**src/rtl/ah_func_seq.sv**
```systemverilog
// ---------------------------------------------------------------------------
// ah_func_seq
//
// Purpose: Nios custom-instruction sequencer that drives a pipelined
// floating-point function unit. On start it issues N operands
// float(0), float(1), ..., float(N-1) together with a latched seed. It then
// waits out the unit's pipeline latency, captures the result of the last
// issue and pulses done. A zero issue count returns the seed directly.
//
// Parameters:
//   LATENCY  function-unit pipeline depth in cycles (>= 1)
//   NMAX     maximum issue count (power of two, <= 2^24)
//
// Ports:
//   clk        system clock, rising edge
//   reset      synchronous active-high reset
//   clk_en     custom-instruction clock enable; low freezes all state
//   start      custom-instruction start strobe (sampled in IDLE only)
//   dataa      issue count N (unsigned, clamped to NMAX)
//   datab      IEEE-754 single seed
//   result     IEEE-754 single captured from the last issue
//   done       one-cycle completion pulse
//   fu_dataa   float(i) operand to the function unit
//   fu_datab   latched seed to the function unit
//   fu_clk_en  function-unit pipeline advance enable
//   fu_reset   function-unit reset (pass-through of reset)
//   fu_result  function-unit output
// ---------------------------------------------------------------------------
module ah_func_seq #(
    parameter int LATENCY = 64,
    parameter int NMAX    = 4096
) (
    input  logic        clk,
    input  logic        reset,
    input  logic        clk_en,
    input  logic        start,
    input  logic [31:0] dataa,
    input  logic [31:0] datab,
    output logic [31:0] result,
    output logic        done,
    output logic [31:0] fu_dataa,
    output logic [31:0] fu_datab,
    output logic        fu_clk_en,
    output logic        fu_reset,
    input  logic [31:0] fu_result
);

    // i covers 0..NMAX-1, the clamped count covers 0..NMAX,
    // the drain counter covers 0..LATENCY.
    localparam int IW = (NMAX > 1) ? $clog2(NMAX) : 1;
    localparam int NW = $clog2(NMAX) + 1;
    localparam int DW = (LATENCY > 1) ? $clog2(LATENCY + 1) : 1;

    localparam logic [31:0]   NMAX_W    = 32'(NMAX);
    localparam logic [NW-1:0] NMAX_N    = NW'(NMAX);
    localparam logic [DW-1:0] LATENCY_D = DW'(LATENCY);

    localparam logic [1:0] S_IDLE  = 2'd0;
    localparam logic [1:0] S_ISSUE = 2'd1;
    localparam logic [1:0] S_DRAIN = 2'd2;
    localparam logic [1:0] S_DONE  = 2'd3;

    logic [1:0]    state_reg;
    logic [IW-1:0] i_reg;
    logic [NW-1:0] ncap_reg;
    logic [DW-1:0] drain_reg;
    logic [31:0]   seed_reg;
    logic [31:0]   result_reg;

    logic [NW-1:0] ncap_next;
    logic          last_issue;
    logic [31:0]   i_float;

    // Clamp the requested count to NMAX before it is latched.
    always_comb begin
        ncap_next = (dataa > NMAX_W) ? NMAX_N : dataa[NW-1:0];
    end

    // The last issue is the one with i = Ncap-1 (Ncap is never 0 in ISSUE).
    always_comb begin
        last_issue = (NW'(i_reg) == (ncap_reg - NW'(1)));
    end

    // Exact integer-to-single conversion. Every i fits in 24 bits, so the
    // value is representable without rounding: locate the leading one,
    // normalise it into the hidden-bit position and drop it.
    always_comb begin
        logic [23:0] iv;
        logic [23:0] shifted;
        logic [4:0]  p;
        iv      = 24'(i_reg);
        p       = 5'd0;
        for (int b = 0; b < 24; b++) begin
            if (iv[b]) begin
                p = b[4:0];
            end
        end
        shifted = iv << (5'd23 - p);
        if (iv == 24'd0) begin
            i_float = 32'h0000_0000;
        end else begin
            i_float = {1'b0, 8'd127 + {3'b000, p}, shifted[22:0]};
        end
    end

    always_ff @(posedge clk) begin
        if (reset) begin
            state_reg  <= S_IDLE;
            i_reg      <= '0;
            ncap_reg   <= '0;
            drain_reg  <= '0;
            seed_reg   <= '0;
            result_reg <= '0;
        end else if (clk_en) begin
            case (state_reg)
                S_IDLE: begin
                    if (start) begin
                        seed_reg <= datab;
                        ncap_reg <= ncap_next;
                        i_reg    <= '0;
                        if (ncap_next == '0) begin
                            result_reg <= datab;
                            state_reg  <= S_DONE;
                        end else begin
                            state_reg <= S_ISSUE;
                        end
                    end
                end
                S_ISSUE: begin
                    if (last_issue) begin
                        // i stays put so it never wraps at Ncap = NMAX.
                        drain_reg <= LATENCY_D;
                        state_reg <= S_DRAIN;
                    end else begin
                        i_reg <= i_reg + IW'(1);
                    end
                end
                S_DRAIN: begin
                    drain_reg <= drain_reg - DW'(1);
                    // Counter at 1 is exactly LATENCY enabled cycles after
                    // the last issue, when its result sits on fu_result.
                    if (drain_reg == DW'(1)) begin
                        result_reg <= fu_result;
                        state_reg  <= S_DONE;
                    end
                end
                default: begin
                    state_reg <= S_IDLE;
                end
            endcase
        end
    end

    // The function unit advances only in enabled ISSUE/DRAIN cycles, keeping
    // its pipeline in step with the drain counter across stalls.
    always_comb begin
        done      = (state_reg == S_DONE);
        fu_clk_en = clk_en && ((state_reg == S_ISSUE) || (state_reg == S_DRAIN));
        fu_dataa  = (state_reg == S_ISSUE) ? i_float : 32'h0000_0000;
        fu_datab  = seed_reg;
        fu_reset  = reset;
        result    = result_reg;
    end

endmodule
```
**config.mk**
```make
export PLATFORM = ihp-sg13g2
export DESIGN_NAME = ah_func_seq
export DESIGN_NICKNAME = d
export VERILOG_FILES = /design/src/rtl/ah_func_seq.sv
export SDC_FILE = /design/constraint.sdc
export NUM_CORES = 1
export LEC_CHECK = 0
export ABC_CLOCK_PERIOD_IN_PS = 4560
export CAP_MARGIN = 10
export CORE_MARGIN = 20
export CORE_UTILIZATION = 65
export CTS_CLUSTER_DIAMETER = 40
export CTS_CLUSTER_SIZE = 5
export DETAILED_ROUTE_END_ITERATION = 10
export DONT_BUFFER_PORTS = 1
export PLACE_DENSITY = 0.94
export SETUP_SLACK_MARGIN = 0.05
export SLEW_MARGIN = 10
export SYNTH_ARGS = -nofsm -noshare
export SYNTH_HDL_FRONTEND = slang
export SYNTH_SLANG_ARGS = --single-unit
```
**constraint.sdc**
```tcl
create_clock -name clk -period 4.56 [get_ports clk]
set_clock_uncertainty 0.2 [all_clocks]
set_input_delay 0.228 -clock clk [delete_from_list [all_inputs] [get_ports clk]]
set_output_delay 0.228 -clock clk [all_outputs]
set_load 0.03 [all_outputs]
```
# --- After elaboration in Yosys (flattened, before gate mapping) ---
# Index checks and enable logic that the tools add are counted.
word_totals:
  register_bits: 98
  in_bits: 100
  word_cells: 64
op_classes:
  addsub: 5
  order_cmp: 1
  eq_ne: 10
  shifts: 1
  n_mux: 28
  reduce_logical: 13
op_table:
  columns: ["op", "count"]
  rows:
  - ["two-way mux 32 bit", 4]
  - ["one-hot mux 32 bit (2 select lines)", 1]
  - ["two-way mux 5 bit", 10]
  - ["> comparator 32 x 13 -> 1 bit, second input constant", 1]
  - ["two-way mux 31 bit", 1]
  - ["two-way mux 12 bit", 2]
  - ["one-hot mux 12 bit (2 select lines)", 1]
  - ["left shift 12 x 5 -> 23 bit", 1]
  - ["one-hot mux 7 bit (2 select lines)", 1]
  - ["== test 12 x 13 -> 1 bit", 1]
  - ["logical NOT 13 bit", 1]
  - ["two-way mux 13 bit", 1]
  - ["subtractor 13 x 1 -> 13 bit, second input constant", 1]
  - ["adder 12 x 1 -> 12 bit, second input constant", 1]
  - ["logical NOT 12 bit", 1]
  - ["inequality test 2 bit, second input constant", 5]
  - ["adder 7 x 5 -> 8 bit, first input constant", 1]
  - ["two-way mux 2 bit", 4]
  - ["AND reduction 4 bit", 2]
  - ["== test 7 x 1 -> 1 bit, second input constant", 1]
  - ["two-way mux 7 bit", 1]
  - ["subtractor 7 x 1 -> 7 bit, second input constant", 1]
  - ["one-hot mux 2 bit (3 select lines)", 1]
  - ["AND reduction 3 bit", 2]
  - ["9 further kinds", 12]

# --- Logic depth before layout (Yosys ltp) ---
# Gate-level depths: netlist of run 1.
logic_depth:
  depth_word: 15
  depth_mapped: 12
  mapped_depth_nobuf: 8

# --- Least setup slack after synthesis of run 1 ---
# Ideal clock, no wire load.
synth_path:
  path_type: "register to output"
  start: "register i_reg[4]"
  end: "output port fu_dataa[26]"
  arrival_time_ns: 1.546
  required_ns: 4.132
  path_slack_ns: 2.586
  stages_incl_launch_ff: 10
  n_path_buf: 2
  path_cell_list: "dfrbpq_1 > buf_1 > nor2_1 > o21ai_1 > a21oi_1 > nor3_2 > nand3_1 > buf_1 > nor3_1 > nand2b_1"
synth_between:
  elab_chain_cells: 11
  elab_cells_between_ends: 12
synth_lines:
  columns: ["item", "line_no", "text"]
  rows:
  - ["from (decl)", "64", "logic [IW-1:0] i_reg;"]
  - ["from (signal assigned)", "135", "i_reg <= i_reg + IW'(1);"]
  - ["two-way mux 5 bit (8 in a row)", "94", "if (iv[b]) begin"]
  - ["adder 7 x 5 -> 8 bit", "102", "i_float = {1'b0, 8'd127 + {3'b000, p}, shifted[22:0]};"]
  - ["two-way mux 31 bit (*)", "99", "if (iv == 24'd0) begin"]
  - ["two-way mux 32 bit (*)", "159", "fu_dataa = (state_reg == S_ISSUE) ? i_float : 32'h0000_0000;"]
  - ["to (decl)", "41", "output logic [31:0] fu_dataa,"]
# Every way passes the cells marked *; elsewhere a longest branch is shown, timed or not.

# --- Worst setup path after layout of run 1 ---
layout_path:
  start: "register i_reg[8]"
  end: "output port fu_dataa[26]"
layout_between:
  elab_chain_cells: 7
  elab_cells_between_ends: 8
layout_lines:
  columns: ["item", "line_no"]
  rows:
  - ["two-way mux 5 bit (4 in a row)", "94"]
  - ["adder 7 x 5 -> 8 bit", "102"]
  - ["two-way mux 31 bit (*)", "99"]
  - ["two-way mux 32 bit (*)", "159"]
# Marked as above.

==> results of run 1 <==
layer usage:
metal   vias up  share of wire [%]
Metal5        -               0.12
Metal3      522                 37
Metal4        8                 14
Metal1     2904                  -
Metal2     3135                 49
synthesized netlist by cell type (17+ instances only):
| cell type | count | area share, % |
|---|---|---|
| a21o_1 | 19 | 2.2 |
| a21oi_1 | 53 | 4.4 |
| buf_1 | 59 | 3.9 |
| dfrbpq_1 | 98 | 44 |
| inv_1 | 17 | 0.84 |
| mux2_1 | 45 | 7.4 |
| nand2_1 | 86 | 5.7 |
| nand2b_1 | 19 | 1.6 |
| nand3_1 | 24 | 2.0 |
| nor2_1 | 109 | 7.2 |
| nor3_1 | 49 | 4.0 |
| o21ai_1 | 31 | 2.5 |
kinds of logic (layout without fill, tap and decap cells):
logic type,Yosys count,count (layout)
AOI/OAI and AO/OA,134,134
other,2,111
DFF,98,98
and+or+nand+nor,356,356
buffers and inverters,96,200
muxes,45,45
xor gates and xnor gates,9,9
path summary, 6_finish.rpt:
check                                  start           end  cells past startpoint
worst max-delay path                i_reg[8]  fu_dataa[26]                      8
worst min-delay path                   start  state_reg[0]                      4
worst max register to register  state_reg[1]  fu_datab[20]                      9
worst min register to register  drain_reg[4]  drain_reg[4]                      2
repair_timing:
action,in CTS,in global routing
hold buffers,90,0
setup endpoints to repair,0,0
hold endpoints to repair,90,0
gates resized for setup,0,0
setup buffers,0,0
cell type report:
cell class / instances / area share, %
inverter: 17 / 0.685
clock inverter: 14 / 0.564
timing repair buffer: 152 / 14.2
multi-input combinational: 544 / 40.2
tie: 111 / 5.96
sequential: 98 / 35.5
clock buffer: 17 / 2.90
metrics by stage:
step | area, um2 | util [%]
after floorplan | 11800 | -
after global placement | 11500 | 70.7
after detailed placement | 11500 | 70.7
after CTS | 13400 | 82.6
after global routing | 13500 | 83.3
final | 13500 | 83.3
power breakdown:
part / switching (mW) / internal [mW] / total, mW
combinational: 0.0769 / 0.0620 / 0.139
clock: 0.245 / 0.274 / 0.520
sequential: 0.0207 / 1.18 / 1.20
worst register-to-register path: cells and delay by family (launching register included):
| family | cells | stage delay [ns] |
|---|---|---|
| buffers and inverters | 5 | 1.26 |
| AO/OA/AOI/OAI | 1 | 0.08 |
| flip-flops | 1 | 0.23 |
| AND/OR/NAND/NOR | 3 | 0.54 |
layout by cell type (no fill, tap or decap), drive strengths merged:
cell type	n
nand4	4
xor2	1
xnor2	8
inv	31
and3	3
a21o	22
or4	2
o21ai	31
nor2b	10
a221oi	10
dlygate4sd3	90
nand2b	19
nand3	24
nor3	50
a22oi	16
mux2	45
nand3b	6
nand2	86
buf	79
a21oi	55
and4	3
or3	3
tiehi	98
or2	9
tielo	13
dfrbpq	98
nor2	110
nor4	19
and2	8
==> flow_metrics.tcl, run 1 <==
set metrics [dict create \
    die_w_um 170 \
    dp.cells 817 \
    cts_tree "done" \
    antenna_found_initial 0 \
    status "finished, violations left" \
    grt_first_pass_wirelength_mm 46.5 \
    dr_wl_metal3_mm 12.2 \
    area_growth_pct 22.4 \
    wire_per_inst_um 34.5 \
    hold_violations 0 \
    port_buffers 0 \
    n_tap_cell 0 \
    ir_drop_v 0.00269 \
    cts_buffers 17 \
    synth_ff_type "dfrbpq_1" \
    min_period_over_period_pct 56.8 \
    ys_types 36 \
    rows 33 \
    routed_wl_mm 32.9 \
    violations "max-fanout violations" \
    cts_root_buf "buf_4" \
    synth_comb_area_leader "simple AND/OR/NAND/NOR gates" \
    startpoint_type "flop" \
    cp_common_cell "buf_1" \
    gr-total-overflow 0 \
    grtUsagemetal2_pct 39.3 \
    synth_seq_cells 98 \
    path_cells "buf_1, or2_1, a21oi_1, nor3_2, nand3_1, nor3_1, buf_1, nand2b_1" \
    synthXorXnorAreaFrac_pct 1.18 \
    n_antenna_cell 0 \
    hp-class "in -> reg" \
    drt_pass1_iterations 5 \
    path_max_fanout 8 \
    grt_max_degree 90 \
    critPathSlowestCell "buf_1" \
    vias 6569 \
    powerDensity_mw_per_mm2 137 \
    grt_pass1_vias 6084 \
    fin_nets 1041 \
    drt-metal2-wl_mm 16.0 \
    dieHeight_um 170 \
    use_metal3_pct 18.2 \
    r2r_setup_slack_ns 2.14 \
    coreArea_mm2 0.0162 \
    cp.buffers_inverters 2 \
    synth_area_mm2 0.0110 \
    clk_latency_ns 0.34 \
    finalWorstSetupSlack_ns 1.97 \
    cp-end-kind "output port" \
    p_total_mw 1.86 \
    cts.htree.levels 4 \
    final_max_slew_viol_count 0 \
    drive_gt1_share_pct 3.36 \
    drt_iter0_drc 652 \
    drv_fanout 1 \
    dp_slack_ns 2.35 \
    yosys.area_share.simple_pct 27.9 \
    hold_slack_ns 0.0321 \
    post-route-min-period_ns 2.59 \
    max_cap_viol_count 0 \
    viasPerCell 6.89 \
    seq_area_frac_synth_pct 43.5 \
    syn-instance-count 740 \
    fillers 536 \
    yosysWarnings 1 \
    grt_usage_pct 14.7 \
    rsz0062_at_grt "false" \
    fmax_ghz 0.386 \
    antenna_left 0 \
    tightest_slew_ns 0.485 \
    crit_arrival_ns 2.16 \
    io_pins 199 \
    synth-compound-area-share_pct 12.6 \
    setup_violations 0 \
    multi_input_area_mm2 0.00543 \
    start_util_pct 68.0 \
    path_delay_family "simple AND/OR/NAND/NOR gates" \
    power.static_leakage_nw 277 \
    syn_area_per_cell_um2 14.9 \
    critPathKind "reg -> out" \
    grt_busiest_layer "Metal2" \
    seq_area_mm2 0.00480 \
    crit_required_ns 4.13 \
    die_area_mm2 0.0290 \
    cts_buffer_depth 2 \
    globalRoutemetal4Util_pct 4.39 \
    tns_ns 0 \
    max_stage_delay_ns 0.36 \
    cts_sinks 98 \
    synth_mux_area_share_pct 7.40 \
    globalplace.congestion 0.651 \
    drcViolationCount 0 \
    slew_headroom_pct 80.6 \
    stdcell_count 953 \
    post-dp-hpwl_mm 19.5 \
    metal4WireLength_mm 4.68 \
    clkSlewWorstSetupHoldPaths_ns 0.04 \
]
Power figures use the tool's default switching activity.
==> inputs of run 2 (changes only) <==
Settings changed: ABC_CLOCK_PERIOD_IN_PS 4560 to 2180, CORE_UTILIZATION 65 to 57, PLACE_DENSITY 0.94 to 0.88.
Clock period 4.56 ns to 2.18 ns, I/O delays scaled along.
==> flow_metrics.tcl, run 2 (synthesis results as in run 1) <==
set metrics [dict create \
    status "finished, violations left" \
    violations "max-fanout violations" \
    dr_wl_metal3_mm 12.0 \
    grt_usage_pct 13.3 \
    n_tap_cell 0 \
    post-route-min-period_ns 2.07 \
    dieHeight_um 179 \
    critPathKind "reg -> reg" \
    drt-metal2-wl_mm 17.5 \
    cts_tree "done" \
    min_period_over_period_pct 95.0 \
    grt_first_pass_wirelength_mm 46.6 \
    grt_pass1_vias 5931 \
    timing.rr.start "state_reg[1]" \
    antenna_found_initial 0 \
    crit_arrival_ns 2.05 \
    drv_fanout 1 \
    placed_area_mm2 0.0116 \
    cts.htree.levels 4 \
    drive_gt1_share_pct 6.71 \
    slew_headroom_pct 87.5 \
    vias 6704 \
    whs_endpoint "fu_reset" \
    rows 36 \
    final_common_cell "nor2_1" \
    cts_root_buf "buf_8" \
    drcViolationCount 0 \
    cts_buffer_depth 2 \
    cp-end-kind "flop" \
    clkSlewWorstSetupHoldPaths_ns 0.03 \
    routed_wl_mm 33.9 \
    powerDensity_mw_per_mm2 317 \
    wire_per_inst_um 34.5 \
    rsz0062_at_grt "true" \
    final_max_slew_viol_count 0 \
    worstRegToRegCells 9 \
    antenna_left 0 \
    power.static_leakage_nw 405 \
    hold_slack_ns 0.0181 \
    rr_endpoint "result[8]" \
    area_growth_pct 28.9 \
    max_cap_viol_count 0 \
    io_pins 199 \
    n_antenna_cell 0 \
    drt_pass1_iterations 5 \
    tightest_slew_ns 0.312 \
    drt_iter0_drc 866 \
    post-dp-hpwl_mm 19.3 \
    cts_sinks 98 \
    start_util_pct 58.5 \
    die_area_mm2 0.0321 \
    viasPerCell 6.82 \
    hold_violations 0 \
    fin_nets 1071 \
    postLayoutCellArea_mm2 0.0142 \
    critPathSlowestCell "dlygate4sd3_1" \
    path_max_fanout 8 \
    globalplace.congestion 0.598 \
    gr-total-overflow 0 \
    port_buffers 0 \
    clk_latency_ns 0.30 \
    setup_violations 0 \
    grt_max_degree 72 \
    crit_path_start "state_reg[1]" \
    hp-start "reset" \
    hold_depth 0 \
    startpoint_type "flop" \
    metal4WireLength_mm 4.36 \
    layout_common_cells "107 x nor2_1, 98 x dfrbpq_1, 98 x tiehi" \
    fmax_ghz 0.483 \
    max_stage_delay_ns 0.40 \
    ir_drop_v 0.00460 \
    crit_required_ns 2.16 \
    path_cells "inv_2, nor2_1, buf_2, buf_2, buf_1, mux2_1, nor2_1, nor3_1, dlygate4sd3_1" \
    hp-class "in -> out" \
    cts_buffers 17 \
    fillers 740 \
    coreArea_mm2 0.0189 \
    r2r_setup_slack_ns 0.11 \
    die_w_um 179 \
]
==> run 2: per-layer routing <==
metal / vias to the layer above / global-route usage (%) / part of all wire, %
Metal1: 2963 / - / -
Metal2: 3193 / 37.3 / 52
Metal3: 542 / 16.0 / 35
Metal4: 6 / 2.59 / 13
Metal5: - / 0 / 0.030
==> run 2: metrics by stage <==
| step | util [%] | power, mW | TNS [ns] | setup WS (ns) | instances |
|---|---|---|---|---|---|
| finish | 75.4 | 4.51 | 0 | 0.108 | 983 |
| global route | 75.4 | 4.60 | -0.0130 | -0.0130 | 983 |
| CTS | 73.8 | 4.44 | 0 | 0.0546 | 955 |
| detailed placement | 61.3 | 2.67 | 0 | 0.165 | 829 |
| global placement | 61.3 | 2.67 | 0 | 0.217 | 829 |
| floorplan | - | 2.66 | 0 | 0.325 | 849 |
==> run 2: area by class of cell <==
cell class                      count  area [um2]  area share, %
Clock inverter                     14        76.2          0.536
Timing Repair Buffer              182        2220           15.6
Sequential cell                    98        4800           33.7
Clock buffer                       17         749           5.27
Tie cell                          111         806           5.66
Inverter                           17        98.0          0.689
Multi-Input combinational cell    544        5470           38.5
==> run 2: worst max-delay path by stage <==
| stage | endpoint | cells past startpoint | slack [ns] |
|---|---|---|---|
| final | result[8] | 9 | 0.11 |
| after global routing | result[8] | 11 | -0.01 |
| after CTS | fu_dataa[22] | 10 | 0.05 |
| after detailed placement | i_reg[7] | 8 | 0.17 |
| after global placement | i_reg[11] | 8 | 0.22 |
| after floorplan | fu_dataa[26] | 9 | 0.33 |
==> run 2: report_power, final <==
part | internal (mW) | switching, mW
combinational | 0.120 | 0.155
sequential | 2.47 | 0.0439
clock | 1.12 | 0.603
==> run 2: worst max-delay path, delay by kind of cell (launching register included) <==
| family | cells | cell delay (ns) |
|---|---|---|
| buffers and inverters | 5 | 1.03 |
| DFF | 1 | 0.25 |
| muxes | 1 | 0.19 |
| and+or+nand+nor | 3 | 0.27 |
==> run 2: repair_timing <==
item | CTS | global route
endpoints found under the setup margin | 11 | 45
pin swaps | 3 | 7
resized for setup | 0 | 22
cloned | 0 | 0
hold endpoints to repair | 98 | 0
hold buffers | 91 | 0
setup buffers | 4 | 15
==> inputs of run 3 (changes only) <==
Settings changed: ABC_CLOCK_PERIOD_IN_PS 2180 to 2220, CORE_UTILIZATION 57 to 63, PLACE_DENSITY 0.88 to 0.92, SLEW_MARGIN 10 to 5.
Clock period 2.18 ns to 2.22 ns, I/O delays scaled along.
==> flow_metrics.tcl, run 3 (synthesis results as in run 1) <==
set metrics [dict create \
    status "finished, violations left" \
    violations "max-fanout violations" \
    pwr-share-comb_pct 7.7 \
    die_area_mm2 0.0297 \
    coreArea_mm2 0.0170 \
    post-route-min-period_ns 2.12 \
    io_pins 199 \
    dp_slack_ns 0.139 \
    area_growth_pct 27.8 \
    cts.htree.levels 4 \
    grt_busiest_layer "Metal2" \
    globalRoutemetal4Util_pct 1.85 \
    final_common_cell "nor2_1" \
    routed_wl_mm 32.4 \
    grt_pass1_vias 5955 \
    fin_nets 1090 \
    finalWorstSetupSlack_ns 0.0974 \
    rsz0062_at_grt "true" \
    drt_pass1_iterations 5 \
    grtUsagemetal2_pct 37.3 \
    min_period_over_period_pct 95.6 \
    cp-end-kind "output port" \
    use_metal3_pct 18.0 \
    ir_drop_v 0.00346 \
    wire_per_inst_um 32.4 \
    startpoint_type "flop" \
    start_util_pct 65.1 \
    seq_power_share_pct 64.7 \
    cts_sinks 98 \
    max_cap_viol_count 0 \
    hold_violations 0 \
    rows 34 \
    cts_root_buf "buf_4" \
    crit_required_ns 1.91 \
    slew_headroom_pct 85.6 \
    cts_tree "done" \
    die_w_um 172 \
    clk_latency_ns 0.34 \
    final_max_slew_viol_count 0 \
    cts_buffer_depth 2 \
    fmax_ghz 0.471 \
    viasPerCell 6.76 \
    power.static_leakage_nw 290 \
    grt_first_pass_wirelength_mm 44.9 \
    gr-total-overflow 0 \
    drcViolationCount 0 \
    cts_buffers 17 \
    grt_usage_pct 13.6 \
    dieHeight_um 172 \
    powerDensity_mw_per_mm2 270 \
    drv_fanout 2 \
    path_max_fanout 5 \
    grt_max_degree 67 \
    n_antenna_cell 0 \
    tightest_slew_ns 0.360 \
    vias 6776 \
    tns_ns 0 \
    port_buffers 0 \
    crit_arrival_ns 1.81 \
    p_sw_share_pct 17.8 \
    hp-class "in -> reg" \
    antenna_found_initial 0 \
    layout_common_cells "107 x nor2_1, 106 x dlygate4sd3_1, 98 x tiehi" \
    antenna_left 0 \
    n_tap_cell 0 \
    placed_area_mm2 0.0115 \
    clkSlewWorstSetupHoldPaths_ns 0.04 \
    clkPwrFrac_pct 27.5 \
    drive_gt1_share_pct 6.09 \
    drt_iter0_drc 620 \
    r2r_setup_slack_ns 0.12 \
    p_int_mw 3.12 \
    post-dp-hpwl_mm 20.2 \
    critPathKind "reg -> out" \
    power.switching_mw 0.679 \
    setup_violations 0 \
    globalplace.congestion 0.648 \
    postLayoutCellArea_mm2 0.0141 \
]
==> run 3: changes by cell type in the layout (fill, tap and decap cells not counted), sizes merged <==
cell,previous run,this run
dlygate4sd3,91,106
buf,108,112
==> run 3: power groups by stage <==
stage | Sequential [mW] | Clock [mW] | Combinational [mW]
after global placement | 2.49 | 0 | 0.132
after CTS | 2.46 | 1.03 | 0.256
after global routing | 2.46 | 1.12 | 0.312
after floorplan | 2.48 | 0 | 0.136
final | 2.46 | 1.05 | 0.294
after detailed placement | 2.49 | 0 | 0.137
==> run 3: routing by layer <==
| layer | wire length [um] | share of wire (%) |
|---|---|---|
| Metal2 | 16400 | 50 |
| Metal3 | 12300 | 38 |
| Metal4 | 3710 | 11 |
| Metal5 | 80 | 0.25 |
==> run 3: critical path: stages (launching register included) <==
cell	delay [ns]
dfrbpq_1	0.24
buf_8	0.11
nor2_1	0.08
a221oi_1	0.27
buf_2	0.15
mux2_1	0.18
a22oi_1	0.14
mux2_1	0.14
o21ai_1	0.06
buf_2	0.12
==> run 3: final cells by class <==
cell class	count	area, um2
Inverter	17	96.2
Tie cell	111	806
Timing Repair Buffer	201	2470
Multi-Input combinational cell	544	5450
Fill cell	593	2860
Clock buffer	17	392
Clock inverter	14	76.2
Sequential cell	98	4810
==> run 3: timing repair <==
action                                  4_1_cts  5_1_grt
pin swaps                                     2       13
setup buffers                                 8       23
hold buffers                                103        3
endpoints found under the setup margin       14       50
gates resized for setup                       5       20
endpoints found under the hold margin        98       11
==> run 3: path summary, 6_finish.rpt <==
| check | cells past startpoint | to | start |
|---|---|---|---|
| max | 9 | fu_dataa[22] | i_reg[11] |
| min | 2 | result[31] | reset |
| max reg2reg | 10 | result[27] | drain_reg[3] |
| min reg2reg | 2 | drain_reg[2] | drain_reg[2] |
==> run 3: metrics by stage <==
step,utilization [%],total power [mW],std cells,hold WS (ns)
floorplan,-,2.62,849,0.0168
global placement,67.9,2.62,823,-0.00415
detailed placement,67.9,2.63,823,-0.000380
CTS,81.0,3.75,965,-0.0151
global route,83.2,3.89,1002,0.00206
finish,83.2,3.80,1002,0.0179
